`src/rtl/fetch_queue_pkg.sv`:
```
// Shared cpu package: fetch FSM states, PC step and queue entry layout.
// Imported by the fetch queue and its storage FIFO.
package fetch_queue_pkg;

  typedef enum logic [1:0] {
    FQ_IDLE = 2'd0,
    FQ_WAIT = 2'd1,
    FQ_DROP = 2'd2
  } fq_state_e;

  localparam logic [31:0] PC_INC = 32'd4;

  typedef struct packed {
    logic [31:0] pc;
    logic [31:0] inst;
  } fq_entry_t;

  function automatic logic [31:0] word_align(input logic [31:0] a);
    return a & ~32'h3;
  endfunction

endpackage

```
`src/rtl/fetch_queue_fifo.sv`:
```
// Instruction queue storage: synchronous write, asynchronous read.
// Flush wins over push/pop and clears pointers and count.
module fq_fifo
  import fetch_queue_pkg::*;
#(
  parameter int unsigned DEPTH = 4
) (
  input  logic                     clk_i,
  input  logic                     rst_ni,
  input  logic                     flush_i,
  input  logic                     push_i,
  input  fq_entry_t                data_i,
  input  logic                     pop_i,
  output fq_entry_t                data_o,
  output logic [$clog2(DEPTH):0]   count_o
);

  localparam int unsigned AW = $clog2(DEPTH);
  localparam int unsigned CW = AW + 1;

  fq_entry_t         mem_q [DEPTH];
  logic [AW-1:0]     wr_q, wr_d;
  logic [AW-1:0]     rd_q, rd_d;
  logic [CW-1:0]     cnt_q, cnt_d;

  always_comb begin
    wr_d  = wr_q;
    rd_d  = rd_q;
    cnt_d = cnt_q;
    if (flush_i) begin
      wr_d  = '0;
      rd_d  = '0;
      cnt_d = '0;
    end else begin
      if (push_i) wr_d = wr_q + AW'(1);
      if (pop_i)  rd_d = rd_q + AW'(1);
      cnt_d = cnt_q + CW'(push_i) - CW'(pop_i);
    end
  end

  always_ff @(posedge clk_i or negedge rst_ni) begin
    if (!rst_ni) begin
      wr_q  <= '0;
      rd_q  <= '0;
      cnt_q <= '0;
    end else begin
      wr_q  <= wr_d;
      rd_q  <= rd_d;
      cnt_q <= cnt_d;
    end
  end

  // Payload array carries no reset; count gates every read of it.
  always_ff @(posedge clk_i) begin
    if (push_i && !flush_i) mem_q[wr_q] <= data_i;
  end

  assign data_o  = mem_q[rd_q];
  assign count_o = cnt_q;

endmodule

```
`src/rtl/fetch_queue.sv`:
```
// Instruction fetch queue: one outstanding imem request, DEPTH-entry
// buffer to decode, redirect flush with drop of in-flight responses.
module fetch_queue
  import fetch_queue_pkg::*;
#(
  parameter int unsigned DEPTH    = 4,
  parameter logic [31:0] RESET_PC = 32'h0000_0000
) (
  input  logic        clk,
  input  logic        rst,
  output logic        imem_req,
  output logic [31:0] imem_addr,
  input  logic        imem_ack,
  input  logic [31:0] imem_data,
  input  logic        redirect_valid,
  input  logic [31:0] redirect_pc,
  output logic        inst_valid,
  output logic [31:0] inst,
  output logic [31:0] inst_pc,
  input  logic        inst_ready
);

  localparam int unsigned CW = $clog2(DEPTH) + 1;

  if (DEPTH < 2 || (DEPTH & (DEPTH - 1)) != 0) begin : g_bad_depth
    $error("fetch_queue: DEPTH must be a power of two >= 2");
  end

  fq_state_e     state_q, state_d;
  logic [31:0]   pc_q, pc_d;
  logic          req_q, req_d;
  logic [31:0]   addr_q, addr_d;
  logic          live_q;
  fq_entry_t     hold_q;

  logic [CW-1:0] count;
  fq_entry_t     head;
  fq_entry_t     shown;
  fq_entry_t     wdata;
  logic          ack;
  logic          pop;
  logic          push;
  logic          flush;
  logic          room;
  logic          issue_ok;
  logic [31:0]   pc_nxt;
  logic [31:0]   tgt_pc;

  assign ack      = imem_ack & req_q;
  assign pop      = inst_valid & inst_ready;
  assign pc_nxt   = pc_q + PC_INC;
  assign tgt_pc   = word_align(redirect_pc);
  assign room     = (count + CW'(1) - CW'(pop)) < CW'(DEPTH);
  assign issue_ok = live_q && (count < CW'(DEPTH));
  assign wdata    = '{pc: pc_q, inst: imem_data};

  fq_fifo #(
    .DEPTH (DEPTH)
  ) u_fifo (
    .clk_i   (clk),
    .rst_ni  (rst),
    .flush_i (flush),
    .push_i  (push),
    .data_i  (wdata),
    .pop_i   (pop),
    .data_o  (head),
    .count_o (count)
  );

  always_comb begin
    state_d = state_q;
    pc_d    = pc_q;
    req_d   = req_q;
    addr_d  = addr_q;
    push    = 1'b0;
    flush   = 1'b0;
    unique case (state_q)
      FQ_IDLE: begin
        if (redirect_valid) begin
          flush = 1'b1;
          pc_d  = tgt_pc;
        end else if (issue_ok) begin
          req_d   = 1'b1;
          addr_d  = pc_q;
          state_d = FQ_WAIT;
        end
      end
      FQ_WAIT: begin
        if (redirect_valid) begin
          flush = 1'b1;
          pc_d  = tgt_pc;
          if (ack) begin
            req_d   = 1'b0;
            state_d = FQ_IDLE;
          end else begin
            state_d = FQ_DROP;
          end
        end else if (ack) begin
          push = 1'b1;
          pc_d = pc_nxt;
          if (room) begin
            addr_d = pc_nxt;
          end else begin
            req_d   = 1'b0;
            state_d = FQ_IDLE;
          end
        end
      end
      FQ_DROP: begin
        // Queue was flushed on entry; only the target can change here.
        if (redirect_valid) pc_d = tgt_pc;
        if (ack) begin
          req_d   = 1'b0;
          state_d = FQ_IDLE;
        end
      end
      default: begin
        req_d   = 1'b0;
        state_d = FQ_IDLE;
      end
    endcase
  end

  // live_q holds off the first request by one edge after reset release.
  always_ff @(posedge clk or negedge rst) begin
    if (!rst) begin
      state_q <= FQ_IDLE;
      pc_q    <= word_align(RESET_PC);
      req_q   <= 1'b0;
      addr_q  <= '0;
      live_q  <= 1'b0;
      hold_q  <= '0;
    end else begin
      state_q <= state_d;
      pc_q    <= pc_d;
      req_q   <= req_d;
      addr_q  <= addr_d;
      live_q  <= 1'b1;
      hold_q  <= shown;
    end
  end

  assign shown      = inst_valid ? head : hold_q;
  assign inst_valid = (count != '0);
  assign inst       = shown.inst;
  assign inst_pc    = shown.pc;
  assign imem_req   = req_q;
  assign imem_addr  = addr_q;

endmodule

```
`config.mk`:
```
export PLATFORM = ihp-sg13g2
export DESIGN_NAME = fetch_queue
export DESIGN_NICKNAME = d
export VERILOG_FILES = /design/src/rtl/fetch_queue_pkg.sv /design/src/rtl/fetch_queue_fifo.sv /design/src/rtl/fetch_queue.sv
export SDC_FILE = /design/constraint.sdc
export NUM_CORES = 1
export LEC_CHECK = 0
export BUFFER_PORTS_ARGS = -buffer_cell sg13g2_buf_1
export CAP_MARGIN = 15
export CORE_MARGIN = 20
export CORE_UTILIZATION = 53
export CTS_CLUSTER_SIZE = 6
export DETAILED_ROUTE_END_ITERATION = 16
export PLACE_DENSITY = 0.8
export SETUP_SLACK_MARGIN = 0.5
export SKIP_LAST_GASP = 1
export SLEW_MARGIN = 20
export SYNTH_ARGS = -nofsm -noshare
export SYNTH_HDL_FRONTEND = slang
export SYNTH_SLANG_ARGS = --single-unit
export TNS_END_PERCENT = 10
```
`constraint.sdc`:
```
create_clock -name clk -period 1.3 [get_ports clk]
set_input_delay 0.26 -clock clk [delete_from_list [all_inputs] [get_ports clk]]
set_output_delay 0.26 -clock clk [all_outputs]
set_load 0.05 [all_outputs]
```
# After elaboration in Yosys (flattened, before gate mapping)
# Memories as Yosys holds them, arrays and structs flattened.
# Index checks and enable logic that the tools add are counted.
# totals
reg_bits	139
ram_bits	256
output_inout_bits	98
elab_cells	86
memories	1
# op_classes
add_sub_neg	7
order_cmp	2
n_eq_ne	11
muxes	38
bitwise	2
reduce_logical	15
# mem_list
memory	words	word_bits	rd	rd_ports_with_merged_regs	wr	line	text
u_fifo.mem_q	4	64	1	0	1	fetch_queue_fifo.sv:21	fq_entry_t mem_q [DEPTH];
# op_table
cell	count
two-way mux 32 bit	8
one-hot mux 32 bit (2 select lines)	2
two-way mux 64 bit	1
adder 32 x 3 -> 32 bit (second input constant)	1
two-way mux 2 bit	11
two-way mux 1 bit	13
inequality test 2 bit (second input constant)	6
nonzero test 2 bit	4
less-than comparator 3 bit (second input constant)	2
inequality test 3 bit (second input constant)	2
one-hot mux 2 bit (3 select lines)	1
AND reduction 6 bit	1
subtractor 3 x 1 -> 3 bit	2
AND reduction 5 bit	1
adder 2 x 1 -> 2 bit (second input constant)	2
AND reduction 4 bit	1
OR reduction 2 bit	2
adder 3 x 1 -> 3 bit	1
adder 3 x 1 -> 3 bit (second input constant)	1
two-way mux 3 bit	1
one-hot mux 1 bit (3 select lines)	1
AND reduction 3 bit	1
nonzero test 3 bit	1
bitwise AND 1 bit	2
6 further kinds	7

# Logic depth before layout (Yosys ltp)
# depth
word_depth	8
ltp_mapped	10
depth_no_buf	6

# Modules after synthesis
# Synthesis repeated with hierarchy kept, for this count alone.
# unflattened
cells_unflattened	1250
hier_area_um2	33313.7
# by_module_without_submodules
module	instances	cells_per_inst	area_each_um2
fq_fifo	1	661	21707.4
fetch_queue	1	589	11606.3

# Worst setup path before layout
# Ideal clock, no wire load.
# synth_path
kind	register -> output
from	register u_fifo.rd_q[0]
to	output inst_pc[23]
arrival_ns	1.184
required_ns	1.040
slack_ns	-0.144
stages_incl_launch_ff	5
path_buffers	2
cell_sequence	dfrbpq_1 buf_2 buf_1 mux4_1 mux2_1
# synth_between
elab_chain_cells	2
# synth_rtl
element	line	text
start, declared	fetch_queue_fifo.sv:23	logic [AW-1:0] rd_q, rd_d;
start signal, assigned	fetch_queue_fifo.sv:48	rd_q <= rd_d;
memory read (4 x 64 bit)	-	
two-way mux 64 bit	fetch_queue.sv:143	assign shown = inst_valid ? head : hold_q;
end, declared	fetch_queue.sv:19	output logic [31:0] inst_pc,
# No other way between the ends.

# Final worst setup path
# layout_path
from	register u_fifo.rd_q[0]
to	output inst[0]
# layout_between
elab_chain_cells	2
# layout_rtl
element	line	text
memory read (4 x 64 bit)	-	
two-way mux 64 bit	fetch_queue.sv:143	
end, declared	fetch_queue.sv:18	output logic [31:0] inst,
# No other way between the ends.

==> results.toml <==
[route]
drc = 0
antenna_viol_nets_final = 0
drt_iter0_drc = 592
viasPerCell = 6.14
wl_metal3_um = 25900
detailroute.wirelength.metal4_um = 1760
detailroute.via_count = 11600
post_route_metal2_wirelength_um = 34400
totalWireLength_um = 62100
first_pass_iters = 5
route.detailed.wl_per_inst_um = 32.9

[grt]
track_usage_pct = 9.91
global_route_wire_length_before_repair_um = 94000
grt_overflow = 0
first_global_vias = 12400
grt_start_max_net_pins = 17
antenna_violations_before_repair = 0

[worst_setup_path]
critical_path.endpoint_type = "output pin"
rr_endpoint = "pc_q[17]"
r2r_slack_ps = -60
crit_arrival_ps = 1380
worst-setup-path-type = "reg2out"
crit_required_ps = 1040
worst_r2r_path_cells = 8
reg2reg_from = "pc_q[5]"
worst-path-max-fanout = 8
setup.worst_path.start_class = "flip-flop"

[logic_synthesis]
synth_cells = 1240
synth.distinct_cells = 37
ys.warnings.count = 1
synth_seq_area_share_pct = 58.3
avgSynthCellArea_um2 = 26.0
synth.cell_area_um2 = 32200
ys_ff_latch = 383

[finish]
finalNetCount = 1951
layout.cells.non_filler = 1884
most-common-layout-cells = "378 x dfrbpq_1, 280 x mux2_1, 249 x tiehi, 229 x buf_1, 119 x buf_8"
finish.utilization_pct = 70.5
syn_to_final_growth_pct = 30.5
layout_commonest_cell = "dfrbpq_1"
design_area_um2 = 42000
insertedDiodeCount = 0
layout-drive-gt1-share_pct = 19.5
nFillCells = 2289

[placement]
dp_hpwl_um = 46200
pre_cts_ws_ps = -182
gp_routability_congestion = 0.522
placedCellCount = 1787
placedInstanceArea_um2 = 37900
io_buffers = 162

[floorplan]
die_h_um = 286
fp.dieW_um = 286
die-area_um2 = 82000
floorplan.io_pins = 167
core_um2 = 59600
std_cell_rows = 64
floorplan.initialDensity_pct = 54.0
tap_cells = 0

[cts]
h_tree_depth = 4
clock_tree_from_tritoncts = "built"
insertion_delay_of_the_later_clocked_pin_in_the_worst_skew_pair_ps = 400
cts_hold_repair.buffers = 0
cts.sinks = 383
numCtsBuffers = 81
cts.clk_slew.worst_paths_ps = 20
clockBufferDepth = 3
clk_root_buffer_cell = "buf_8"

[min_path]
timing.hold.worst.class = "in2reg"
timing.hold.worst_path_depth = 3
worstHoldStart = "redirect_pc[20]"
hold_end = "pc_q[20]"

[timing]
fanout_violations = 1
hold_viol = 0
max_clock_freq_mhz = 609
period_minus_slack_ps = 1640
worst_hold_slack_across_all_endpoints_ps = 67.5
grt_setup_unrepaired = "yes"
final-max-slew-violation-count = 0
timing.setup.tns_ps = -17820
clock_skew_ps = 17.5
setup_slack_ps = -342
final_min_period_over_clock_period_pct = 126
timing.max_slew.rel_slack_pct = 87.8
worst-slew-pin-transition_ps = 307
setup_violations = 122

[power]
powerDensity_nw_per_um2 = 1210
power_mw = 51.0
power.ir.vdd_worst_uv = 23100
power.static_leakage_nw = 1520

[outcome]
run_status = "finished with violations"
failed_checks = "max-fanout violations, negative setup slack"

[job]
max_cap_violations = 0
## synthesized netlist by cell type, drive strengths merged
master  count  share of area, %
tiehi       1             0.023
or4         2             0.090
or2         7              0.20
nor2       36              0.82
tielo       1             0.023
and3        3              0.12
nand2b     12              0.34
inv        17              0.29
o21ai      40               1.1
dfrbpq    383                58
a21o        6              0.24
buf       120               4.8
nor3       27              0.90
and2       11              0.31
and4        2             0.090
nor4       13              0.54
mux2      340                19
a21oi      29              0.82
nand3      25              0.70
nand2      25              0.60
nand3b      6              0.24
nor2b       4              0.11
xor2        9              0.41
xnor2      27               1.2
nand4      16              0.54
mux4       62               7.3
a22oi      11              0.37
a221oi      5              0.23
## worst max path at each step
stage                     depth (start not counted)                  end           start  slack [ps]
final                                             5              inst[0]  u_fifo.rd_q[0]        -340
after global placement                            8  u_fifo.mem_q[3][27]  redirect_valid        -190
after global routing                              5              inst[0]  u_fifo.rd_q[0]        -440
after floorplan                                   8  u_fifo.mem_q[0][34]        imem_req          40
after CTS                                         5           inst_pc[4]  u_fifo.rd_q[0]        -350
after detailed placement                          7             pc_q[20]         pc_q[5]        -180
## report_power, final
part	switching (mW)	internal [mW]
clock	3.87	9.00
combinational	7.56	7.80
sequential	1.29	21.5
total	12.7	38.3
## per-layer routing
layer	share of wire, %	vias up	track usage, %
Metal1	-	5893	-
Metal2	55	5368	25.6
Metal3	42	308	15.0
Metal4	2.8	2	0.206
Metal5	0.021	-	0
## area by class of cell
type,instances,area [um^2],area share [%]
clock inverter,1,5.44,0.0130
multi-input combinational,718,11900,28.3
tie,251,1820,4.34
inverter,17,98.0,0.233
clock buffer,84,3670,8.75
timing repair buffer,430,5760,13.7
sequential,383,18800,44.7
## kinds of logic (layout without fill, tap and decap cells)
family,count (synthesis),after routing,synth area share [%]
muxes,402,402,26.5
AOI/OAI and AO/OA,91,91,2.78
DFF,383,383,58.3
other,2,251,0.0451
xor gates and xnor gates,36,36,1.62
and+or+nand+nor,189,189,5.60
buffers and inverters,137,532,5.14
## flip-flops by register name, indices dropped and copies added (netlist names)
register        count
u_fifo.mem_q      248
pc_q               30
u_fifo.count_o      3
u_fifo.wr_q         2
u_fifo.rd_q         2
imem_req            1
imem_addr          30
hold_q             64
live_q              1
state_q             2
## worst max-delay path: stages (launching register included)
cell and delay, ps:
dfrbpq_2 200, buf_8 120, buf_16 100, mux4_1 280, mux2_2 190, buf_8 100
## repair_timing
action / 4_1_cts / 5_1_grt
endpoints found under the setup margin: 475 / 477
pin swaps: 1 / 1
setup buffers: 6 / 6
gates resized for setup: 27 / 19
No activity file was read; power rests on OpenSTA's default activity.
